### config.mk
export PLATFORM = asap7
export DESIGN_NAME = alu_pipe_acc
export DESIGN_NICKNAME = d
export VERILOG_FILES = /design/src/rtl/alu_pipe_acc.sv
export SDC_FILE = /design/constraint.sdc
export NUM_CORES = 1
export LEC_CHECK = 0
export BUFFER_PORTS_ARGS = -buffer_cell BUFx4_ASAP7_75t_R
export CORE_MARGIN = 1
export CORE_UTILIZATION = 66
export CORNER = WC
export CTS_CLUSTER_SIZE = 16
export DETAILED_ROUTE_END_ITERATION = 8
export PLACE_DENSITY = 0.87
export SLEW_MARGIN = 20
export SYNTH_ARGS = -nofsm -noshare
export SYNTH_HDL_FRONTEND = slang
export SYNTH_SLANG_ARGS = --single-unit
### constraint.sdc
# times in ps, capacitances in fF
create_clock -name clock -period 1590 [get_ports clock]
set_input_delay 159 -clock clock [delete_from_list [all_inputs] [get_ports clock]]
set_output_delay 159 -clock clock [all_outputs]
set_load 10 [all_outputs]
### src/rtl/alu_pipe_acc.sv
// alu_pipe_acc: two-stage signed ALU with saturation, status flags and an accumulator.
// Ports: clock/i_reset; i_valid, i_dataA, i_dataB, i_sel, i_acc_clr in;
//   o_dataC, o_valid, o_overflow, o_zero, o_neg out (all registered).
module alu_pipe_acc #(
    parameter int NB_DATA  = 16,
    parameter int SATURATE = 1
) (
    input  logic               clock,
    input  logic               i_reset,
    input  logic               i_valid,
    input  logic [NB_DATA-1:0] i_dataA,
    input  logic [NB_DATA-1:0] i_dataB,
    input  logic [2:0]         i_sel,
    input  logic               i_acc_clr,
    output logic [NB_DATA-1:0] o_dataC,
    output logic               o_valid,
    output logic               o_overflow,
    output logic               o_zero,
    output logic               o_neg
);

    localparam logic [2:0] OP_ADD  = 3'b000;
    localparam logic [2:0] OP_SUB  = 3'b001;
    localparam logic [2:0] OP_AND  = 3'b010;
    localparam logic [2:0] OP_OR   = 3'b011;
    localparam logic [2:0] OP_XOR  = 3'b100;
    localparam logic [2:0] OP_SRA  = 3'b101;
    localparam logic [2:0] OP_ACC  = 3'b110;
    localparam logic [2:0] OP_LOAD = 3'b111;

    localparam bit SAT = (SATURATE != 0);
    localparam logic [NB_DATA-1:0] MAX_VAL = {1'b0, {(NB_DATA-1){1'b1}}};
    localparam logic [NB_DATA-1:0] MIN_VAL = {1'b1, {(NB_DATA-1){1'b0}}};
    localparam logic [NB_DATA-1:0] SHIFT_LIM = NB_DATA'(NB_DATA);

    typedef struct packed {
        logic               valid;
        logic [NB_DATA-1:0] a;
        logic [NB_DATA-1:0] b;
        logic [2:0]         sel;
    } stage1_t;

    stage1_t s1;
    logic [NB_DATA-1:0] acc;

    logic [NB_DATA:0]          opX;
    logic [NB_DATA:0]          opY;
    logic [NB_DATA:0]          wide;
    logic                      wideOvf;
    logic [NB_DATA-1:0]        arith;
    logic signed [NB_DATA-1:0] shiftRaw;
    logic [NB_DATA-1:0]        shifted;
    logic [NB_DATA-1:0]        result;
    logic                      ovf;
    logic                      accOp;

    always_comb begin
        opX = {s1.a[NB_DATA-1], s1.a};
        opY = {s1.b[NB_DATA-1], s1.b};
        wide = '0;
        unique case (s1.sel)
            OP_SUB:  wide = opX - opY;
            OP_ACC:  wide = {acc[NB_DATA-1], acc} + opX;
            default: wide = opX + opY;
        endcase
        // Sign-extended sum: overflow when the two top bits disagree,
        // and the extra bit tells which direction it overflowed.
        wideOvf = wide[NB_DATA] ^ wide[NB_DATA-1];
        if (wideOvf && SAT)
            arith = wide[NB_DATA] ? MIN_VAL : MAX_VAL;
        else
            arith = wide[NB_DATA-1:0];
    end

    // Kept as a separate signed assignment so >>> stays arithmetic.
    assign shiftRaw = $signed(s1.a) >>> s1.b;

    always_comb begin
        if (s1.b >= SHIFT_LIM)
            shifted = {NB_DATA{s1.a[NB_DATA-1]}};
        else
            shifted = shiftRaw;
    end

    always_comb begin
        result = '0;
        ovf    = 1'b0;
        accOp  = 1'b0;
        unique case (s1.sel)
            OP_ADD,
            OP_SUB: begin
                result = arith;
                ovf    = wideOvf;
            end
            OP_AND:  result = s1.a & s1.b;
            OP_OR:   result = s1.a | s1.b;
            OP_XOR:  result = s1.a ^ s1.b;
            OP_SRA:  result = shifted;
            OP_ACC: begin
                result = arith;
                ovf    = wideOvf;
                accOp  = 1'b1;
            end
            OP_LOAD: begin
                result = s1.a;
                accOp  = 1'b1;
            end
            default: result = '0;
        endcase
    end

    always_ff @(posedge clock or posedge i_reset) begin
        if (i_reset) begin
            s1         <= '0;
            acc        <= '0;
            o_dataC    <= '0;
            o_valid    <= 1'b0;
            o_overflow <= 1'b0;
            o_zero     <= 1'b0;
            o_neg      <= 1'b0;
        end else begin
            s1.valid <= i_valid;
            s1.a     <= i_dataA;
            s1.b     <= i_dataB;
            s1.sel   <= i_sel;
            o_valid  <= s1.valid;
            if (s1.valid) begin
                o_dataC    <= result;
                o_overflow <= ovf;
                o_zero     <= (result == '0);
                o_neg      <= result[NB_DATA-1];
            end
            // Clear wins over a completing acc op; that op's output
            // above was still computed from the old ACC.
            if (i_acc_clr)
                acc <= '0;
            else if (s1.valid && accOp)
                acc <= result;
        end
    end

endmodule

**Yosys cells after proc, flatten, opt, wreduce, memory -nomap -nowiden**

Index checks and enable logic that the tools add are counted.

- Output and inout port bits: 20
- Bits of input ports: 39
- Register bits after elaboration: 72
- Logic and storage cells: 41

- Bitwise operators: 4
- Shift-type cells: 1
- Reduce and logical (&&, ||, !) cells: 6
- Muxes and demuxes: 9
- $add $sub $neg: 3
- Equal/unequal tests: 7
- Magnitude comparators: 1

Operator list:

| cell | count |
|---|---|
| $pmux 16 s6 | 1 |
| $mux 16 | 5 |
| $add 16x16->17 | 2 |
| $pmux 17 s2 | 1 |
| $sub 16x16->17 | 1 |
| $and 16x16->16 | 1 |
| $ge 16x5->1 const B | 1 |
| $logic_not 16->1 | 1 |
| $or 16x16->16 | 1 |
| $sshr 16x16->16 | 1 |
| $xor 16x16->16 | 1 |
| $eq 3x3->1 const B | 4 |
| $eq 3x2->1 const B | 2 |
| $eq 3x1->1 const B | 1 |
| $logic_not 3->1 | 1 |
| $reduce_or 3->1 | 1 |
| $mux 1 | 2 |
| $reduce_bool 2->1 | 1 |
| $reduce_or 2->1 | 1 |
| $logic_and 1x1->1 | 1 |
| $xor 1x1->1 | 1 |

**Depth between registers and ports, before layout**

Gate-level depths: netlist of run 1.

- Word-level depth: 7
- Gate-level depth with buffers: 20
- Depth with buffers taken out: 16

**Worst setup path after synthesis of run 1**

No wires, ideal clock.

- Path type: register to register
- Start: register s1, in the netlist opY[3]
- End: register o_zero
- Data required time: 1557.0 ps
- Cell stages (with the launch flop): 20
- Setup slack: 669.3 ps
- Data arrival time: 887.6 ps
- Setup time: 33.0 ps
- Path through: DFFASRHQNx1 -> BUFx6f -> AND4x1 -> BUFx6f -> AND4x1 -> XNOR2x1 -> OA222x2 -> BUFx3 -> XNOR2x2 -> OR4x1 -> AO21x1 -> AO221x1 -> AO21x1 -> BUFx3 -> NAND2x2 -> BUFx3 -> OA211x2 -> AND5x1 -> AO32x1 -> BUFx3

- Word-level cells in the longest chain between the ends: 6

Ends and longest elaborated chain:

| item | line | source |
|---|---|---|
| start, declared | 43 | `stage1_t s1;` |
| $add 16x16->17 / $sub 16x16->17 (equally long branches) | 64, 62 |  |
| $pmux 17 s2 | 61 | `unique case (s1.sel)` |
| $mux 16 / $xor 1x1->1 (equally long branches) | 70, 68 |  |
| $mux 16 | 69 | `if (wideOvf && SAT)` |
| $pmux 16 s6 * | 89 | `unique case (s1.sel)` |
| $logic_not 16->1 * | 130 | `o_zero <= (result == '0);` |
| end signal, assigned | 130 |  |
| end, declared | 18 | `output logic o_zero,` |

Mark *: on every way between the ends. The rest lies on a longest branch, timed or not.
A chain may end at the register's enable or synchronous reset.

**Worst setup path in the final report of run 1**

- Start: register s1[2] (netlist name)
- End: register o_zero

- Word-level cells in the longest chain between the ends: 6

Ends and longest elaborated chain:

| item | line |
|---|---|
| $eq 3x3->1 / $eq 3x1->1 (equally long branches) | 61, 89 |
| $pmux 17 s2 | 61 |
| $mux 16 / $xor 1x1->1 (equally long branches) | 70, 68 |
| $mux 16 | 69 |
| $pmux 16 s6 * | 89 |
| $logic_not 16->1 * | 130 |

Marks and branches as above.

==> qor.csv, run 1 <==
metric,value,unit
placed_area,107,um2
initial_core_util,0.669,
finClkSkew,7.56,ps
synth_xor_area_frac,0.0824,
ctsHtreeMaxLevel,3,
dr_wl_m3,1180,um
dp_cells,922,
wl_m2,758,um
ys_ff_latch,71,
areaGrowthSynthToFinish,9.16,%
setup_viol,0,
p_leak,1.02,uW
hold_class,primary input to register,
clk_path_buf_depth,2,
hpwl,1820,um
run_status,completed,
dieArea,204,um2
worstSetupPathType,register to register,
die_w,14.3,um
vias,7948,
ant_nets,0,
synth-compound-area-share,0.314,
grt_pass1_vias,6888,
gp_congestion,0.612,
drc,0,
slew_violations,0,
p_clk_frac,0.203,
cts_resized,0,
fin_crit,1105,ps
grt_max_degree,39,
port_buffers,58,
avgViaCountPerCell,8.46,
worstPathArrival,1172,ps
p_per_area,1240,mW/mm2
synth_comb_area_leader,compound AO/OA/AOI/OAI gates,
p_total,134,uW
p_int,76.6,uW
layout.nets,885,
drv_cap,0,
rsz0062_at_grt,false,
synthAdderAreaFrac,0.0350,
final_cell_mix,"71 x DFFASRHQNx1, 71 x TIEHIx1, 67 x BUFx4, 59 x OA21x2, 58 x AO21x1",
crit_required,1657,ps
yosys.area_share.simple,0.219,
row_count,45,
worst_hold_slack,66.4,ps
fin_tns_setup,0,ps
synth_area,99.7,um2
wl_per_cell,2.48,um
cts_buffers,9,
gr-total-overflow,0,
p_sw,56.8,uW
ys_seq_area_frac,0.270,
routed_wl,2330,um
cts_root_buf,BUFx4,
ir_drop,0.439,mV
max_slew_margin,0.262,
finalHoldViolCount,0,
grt_first_pass_wirelength,3600,um
cts_tree,built,
wl_m4,295,um
combPwrFrac,0.500,
fin_crit_sh,0.695,
switching_share,0.422,
clkSlewWorstSetupHoldPaths,39,ps
yosysWarnings,1,
cp-end-kind,register,
grt.total_usage,0.137,
design_area,109,um2
reg2reg_depth,14,
initialDrtViolationCount,307,
die_h,14.3,um
clk_latency,99,ps
ys_types,50,
core,149,um2
syn_area_per_cell,0.131,um2
start_kind,register,
max_freq,0.905,GHz
clock-sinks,71,
holdBufCountCts,0,
hold_depth,1,
synth-main-ff-cell,DFFASRHQNx1,
tightest_slew,236,ps
syn_inst,758,
cp_max_fo,17,
cts_setup_buffers,0,
antenna_cells,0,
synthArstFlopShare,1.00,
p_seq_frac,0.297,
drt_first_pass_iters,4,
ioPinCount,59,
instances_no_fill,940,
drive_above_1_share,0.434,
## power by group through the flow
stage | Clock [uW] | Sequential (uW) | Combinational (uW)
6_report | 27.3 | 39.8 | 67.2
5_1_grt | 29.0 | 40.0 | 69.2
4_1_cts | 27.6 | 39.7 | 66.4
3_5_place_dp | 0 | 40.6 | 66.1
3_3_place_gp | 0 | 40.6 | 65.4
2_1_floorplan | 0 | 38.7 | 58.1
## final cells by class
type	count	area [um2]
clock buffer	9	0.919
timing repair buffer	72	7.14
tie	71	3.11
clock inverter	7	0.685
multi-input combinational	562	64.8
inverter	58	2.62
sequential	71	26.9
fill	740	40.1
tap	90	2.62
## synth_stat cells, types with 9 or more instances
| master | number | area [um2] |
|---|---|---|
| AND2x2 | 46 | 4.02 |
| AND3x1 | 23 | 2.01 |
| AND4x1 | 16 | 1.63 |
| AO21x1 | 58 | 5.07 |
| AOI21x1 | 16 | 1.87 |
| BUFx2 | 49 | 3.57 |
| BUFx3 | 12 | 1.05 |
| DFFASRHQNx1 | 71 | 26.9 |
| INVx1 | 57 | 2.49 |
| MAJx2 | 25 | 3.28 |
| NAND2x1 | 56 | 4.90 |
| NOR2x1 | 16 | 1.40 |
| OA211x2 | 33 | 3.85 |
| OA21x2 | 59 | 6.02 |
| OA22x2 | 11 | 1.60 |
| OAI21x1 | 9 | 1.05 |
| OAI22x1 | 14 | 2.04 |
| OR2x2 | 17 | 1.49 |
| OR3x1 | 25 | 2.19 |
| OR4x1 | 10 | 1.02 |
| XNOR2x2 | 40 | 6.42 |
| XOR2x2 | 9 | 1.44 |
## layer usage
layer,up-vias,share of wire,GRT usage
M6,0,0,0
M2,4291,0.32,0.314
M1,2810,-,-
M7,-,0,0
M4,112,0.13,0.0281
M3,735,0.51,0.281
M5,0,0.042,0.0432
## critical path, cell delays in order, from the launching register on
cell	delay [ps]
DFFASRHQNx1	150
BUFx2	96
AND2x4	64
NAND2x1	83
OA33x2	69
OA21x2	44
XNOR2x2	70
OR4x1	70
AO21x1	59
AO221x1	62
AO21x1	72
NAND2x2	62
OA211x2	64
AND5x1	61
AO32x1	41
## registers in the layout, summed over array words and instances (netlist names)
signal      flops
acc            16
o_dataC        16
o_overflow      1
o_valid         1
o_zero          1
opX            16
opY            16
s1              4
## final timing paths
path / endpoint / slack (ps) / start
min in group asynchronous: o_valid / 96 / i_reset
hold / removal: opY[12] / 66 / i_dataB[12]
setup reg to reg: o_zero / 485 / s1[2]
hold reg to reg: o_dataC[3] / 82 / o_dataC[3]
setup / recovery: o_zero / 485 / s1[2]
max in group asynchronous: opX[6] / 1306 / i_reset
## through the flow
stage	util	setup slack [ps]
floorplan	-	669
global placement	0.717	538
detailed placement	0.717	512
CTS	0.728	505
global route	0.730	467
finish	0.730	485
## logic make-up after synthesis
group                      after synthesis
DFF                                     71
xor gates and xnor gates                51
adders and majority gates               26
and+or+nand+nor                        230
buffers and inverters                  124
AOI/OAI and AO/OA                      255
other                                    1
Power figures use the tool's default switching activity.
==> inputs of run 2 (changes only) <==
CORE_UTILIZATION = 62   (was 66)
PLACE_DENSITY = 0.83   (was 0.87)
clock period = 1090 ps   (was 1590 ps; I/O delays follow)
==> run 2 against run 1 <==
Global-route usage down 0.20 points. Setup slack worse by 420 ps. Register-to-register slack worse by 420 ps. Clock power up 49%. Count of clock-buffer cells in the layout up 2. Critical path type unchanged. Critical endpoint unchanged. Largest cell class unchanged.
==> qor.csv, run 2 (same netlist as run 1, synthesis figures left out) <==
metric,value,unit
run_status,completed,
clk_latency,97,ps
ant_nets,0,
fin_tns_setup,0,ps
start_kind,register,
cts_tree,built,
p_seq_frac,0.297,
grt_most_used_layer,M2,
routed_wl,2380,um
max_freq,0.976,GHz
cp-end-kind,register,
switching_share,0.413,
clk_path_buf_depth,2,
worstSetupPathType,register to register,
cp_slowest_cell,DFFASRHQNx1,
core,157,um2
cp_max_fo,14,
critPathMaxStageDelay,157,ps
ctsHtreeMaxLevel,3,
gr-total-overflow,0,
gp_congestion,0.628,
antenna_cells,0,
p_clk_frac,0.207,
drt_first_pass_iters,4,
fin_crit_sh,0.940,
cpMostUsedCell,AO21x1,
hold_class,primary input to register,
drv_cap,0,
slew_violations,0,
areaGrowthSynthToFinish,9.44,%
cts_setup_buffers,0,
grt_pass1_vias,6989,
p_leak,1.02,uW
grt_use_m3,0.283,
drive_above_1_share,0.434,
finalHoldViolCount,0,
m2_usage,0.299,
row_count,46,
clkSlewWorstSetupHoldPaths,39,ps
holdBufCountCts,0,
p_int,114,uW
grt.total_usage,0.135,
cts_buffers,9,
vias,7907,
wl_per_cell,2.52,um
combPwrFrac,0.495,
initialDrtViolationCount,237,
ir_drop,0.628,mV
port_buffers,58,
r2r_slack,66,ps
fin_crit,1024,ps
max_slew_margin,0.253,
die_h,14.7,um
fill_cells,821,
final_cell_mix,"71 x DFFASRHQNx1, 71 x TIEHIx1, 67 x BUFx4, 59 x OA21x2, 58 x AO21x1",
cts_root_buf,BUFx4,
tightest_slew,239,ps
avgViaCountPerCell,8.38,
hpwl,1880,um
grt_max_degree,40,
place_ws,94.1,ps
worstPathArrival,1091,ps
cts_resized,0,
cp_cell_sequence,AND2x4 -> NAND2x1 -> OA33x2 -> OA21x2 -> XNOR2x2 -> OR4x1 -> AO21x1 -> AO221x1 -> AO21x1 -> NAND2x2 -> OA211x2 -> AND5x1 -> AO32x1,
rsz0062_at_grt,false,
crit_required,1157,ps
worst_slack,65.7,ps
ioPinCount,59,
setup_viol,0,
initial_core_util,0.635,
p_sw,81.1,uW
layout.nets,887,
drc,0,
die_w,14.7,um
p_per_area,1800,mW/mm2
grt_use_m4,0.0357,
clock-sinks,71,
grt_first_pass_wirelength,3630,um
finClkSkew,7.92,ps
dieArea,215,um2
==> run 2: changes by cell type in the layout (fill, tap and decap cells not counted), sizes merged <==
| cell | previous run | this run |
|---|---|---|
| CKINVDC | 0 | 1 |
| INV | 65 | 62 |
| BUF | 81 | 85 |
==> run 2: stage by stage <==
step                      instances   util  hold slack, ps  total power, uW  instance area [um2]
after floorplan                 828      -            78.2              141                  103
after global placement          928  0.683            82.8              154                  107
after detailed placement        928  0.683            84.4              155                  107
after CTS                       944  0.695            16.9              196                  109
after global routing            944  0.695            10.7              202                  109
final                           944  0.695            18.9              196                  109
==> run 2: per-layer routing <==
| metal | routed length (um) | share of wire | vias up |
|---|---|---|---|
| M1 | - | - | 2814 |
| M2 | 771 | 0.32 | 4354 |
| M3 | 1230 | 0.52 | 657 |
| M4 | 292 | 0.12 | 80 |
| M5 | 83 | 0.035 | 2 |
| M6 | 2 | 0.00084 | 0 |
| M7 | 0 | 0 | - |
==> run 2: worst paths after layout <==
kind,startpoint,end,depth (start not counted)
worst min-delay path,i_dataA[8],opX[8],1
worst min register to register,o_dataC[3],o_dataC[3],1
min in group asynchronous,i_reset,o_dataC[6],2
max in group asynchronous,i_reset,opX[7],3
worst max register to register,s1[2],o_zero,13
worst max-delay path,s1[2],o_zero,13
==> run 2: power by group through the flow <==
stage	Clock [uW]	Sequential [uW]	Combinational, uW
after floorplan	0	56.3	84.4
after detailed placement	0	59.6	95.9
after global routing	43.1	58.7	100
final	40.7	58.4	97.2
after global placement	0	59.4	95.0
after CTS	41.2	58.3	96.3
==> run 2: layout make-up <==
class                      count  area [um2]  area share
clock buffer                  11        1.20      0.0110
clock inverter                 5       0.685     0.00628
inverter                      58        2.61      0.0239
multi-input combinational    562        64.8       0.594
sequential                    71        26.9       0.247
tap                           92        2.68      0.0246
tie                           71        3.11      0.0285
timing repair buffer          74        7.10      0.0651
==> run 2: critical path, delay by kind of cell (launching register included) <==
| kind | cells | cell delay [ps] |
|---|---|---|
| flops | 1 | 157 |
| xor+xnor | 1 | 71 |
| simple gates | 5 | 352 |
| compound gates | 7 | 407 |
==> inputs of run 3 (changes only) <==
REMOVE_ABC_BUFFERS = 1   (was default)
==> run 3 against run 2 <==
Die area did not move. Maximum frequency rose by 2.0%. Sequential cell count did not move. Clock skew rose by 0.70 ps. Clock power rose by 4%. Critical endpoint unchanged. Largest cell class unchanged. Highest routed layer is now M5.
==> qor.csv, run 3 (same netlist as run 1, synthesis figures left out) <==
metric,value,unit
run_status,completed,
drc,0,
dieArea,215,um2
ioPinCount,59,
finClkSkew,8.62,ps
ant_nets,0,
die_h,14.7,um
max_freq,0.996,GHz
grt_first_pass_wirelength,3580,um
vias,7868,
gr-total-overflow,0,
ctsHtreeMaxLevel,3,
worstSetupPathType,register to register,
cts_buffers,9,
instances_no_fill,942,
max_slew_margin,0.262,
initial_core_util,0.635,
p_leak,1.02,uW
cts_resized,0,
cp_max_fo,14,
gp_congestion,0.618,
grt_pass1_vias,6777,
routed_wl,2320,um
worstPathArrival,1073,ps
wl_per_cell,2.46,um
dp_cells,926,
final_cell_mix,"71 x DFFASRHQNx1, 71 x TIEHIx1, 67 x BUFx4, 59 x OA21x2, 58 x AO21x1",
fill_cells,808,
start_kind,register,
initialDrtViolationCount,315,
slew_violations,0,
ir_drop,0.657,mV
die_w,14.7,um
fin_crit_sh,0.922,
areaGrowthSynthToFinish,9.57,%
drv_cap,0,
drive_above_1_share,0.434,
grt.total_usage,0.132,
worst_slack,85.5,ps
clk_path_buf_depth,2,
finish.utilization,0.696,
holdBufCountCts,0,
clkSlewWorstSetupHoldPaths,43,ps
place_ws,110,ps
avgViaCountPerCell,8.35,
port_buffers,58,
layout.nets,885,
p_per_area,1810,mW/mm2
cts_setup_buffers,0,
core,157,um2
finalHoldViolCount,0,
crit_required,1159,ps
row_count,46,
rsz0062_at_grt,false,
grt_max_degree,42,
clock-sinks,71,
cts_tree,built,
setup_viol,0,
cts_root_buf,BUFx4,
drt_first_pass_iters,4,
clk_latency,99,ps
hold_class,primary input to register,
fin_crit,1004,ps
antenna_cells,0,
tightest_slew,236,ps
cp-end-kind,register,
hpwl,1810,um
-- run 3: final timing paths --
path | start | endpoint | slack [ps] | cells after the start
worst max-delay path | s1[2] | o_zero | 86 | 13
worst min-delay path | i_dataA[8] | opX[8] | 15 | 1
worst max register to register | s1[2] | o_zero | 86 | 13
worst min register to register | o_dataC[3] | o_dataC[3] | 83 | 1
max in group asynchronous | i_reset | opY[14] | 833 | 3
min in group asynchronous | i_reset | o_dataC[7] | 52 | 2
-- run 3: per-layer routing --
layer  global-route usage  up-vias  wire (um)
M5                 0.0339        0         71
M3                  0.268      662       1170
M4                 0.0287       65        294
M6                      0        0          0
M2                  0.311     4331        789
M7                      0        -          0
M1                      -     2810          -
-- run 3: through the flow --
stage	total power (uW)	setup TNS [ps]	instance area (um2)	hold WS (ps)
after floorplan	137	-1.49	97.4	78.2
after global placement	154	0	107	82.0
after detailed placement	155	0	107	83.1
after CTS	197	0	109	14.0
after global routing	203	0	109	5.58
final	197	0	109	14.7
-- run 3: power breakdown --
group / internal, uW / switching (uW)
clock network: 17.5 / 24.9
logic: 44.6 / 51.5
registers: 52.2 / 5.83
total: 114 / 82.2
-- run 3: cell type report --
class                      instances  area, um2  area share
tap                               92       2.68      0.0246
clock buffer                      10       1.12      0.0103
multi-input combinational        562       64.8       0.593
tie                               71       3.11      0.0284
sequential                        71       26.9       0.246
clock inverter                     6       1.02     0.00935
inverter                          58       2.62      0.0240
timing repair buffer              72       6.95      0.0637
-- run 3: worst max-delay path: stages, from the launching register on --
cell and delay [ps]:
DFFASRHQNx1 153, AND2x4 68, NAND2x1 87, OA33x2 70, OA21x2 44, XNOR2x2 71
OR4x1 69, AO21x1 57, AO221x1 57, AO21x1 68, NAND2x2 61, OA211x2 65
AND5x1 60, AO32x1 36
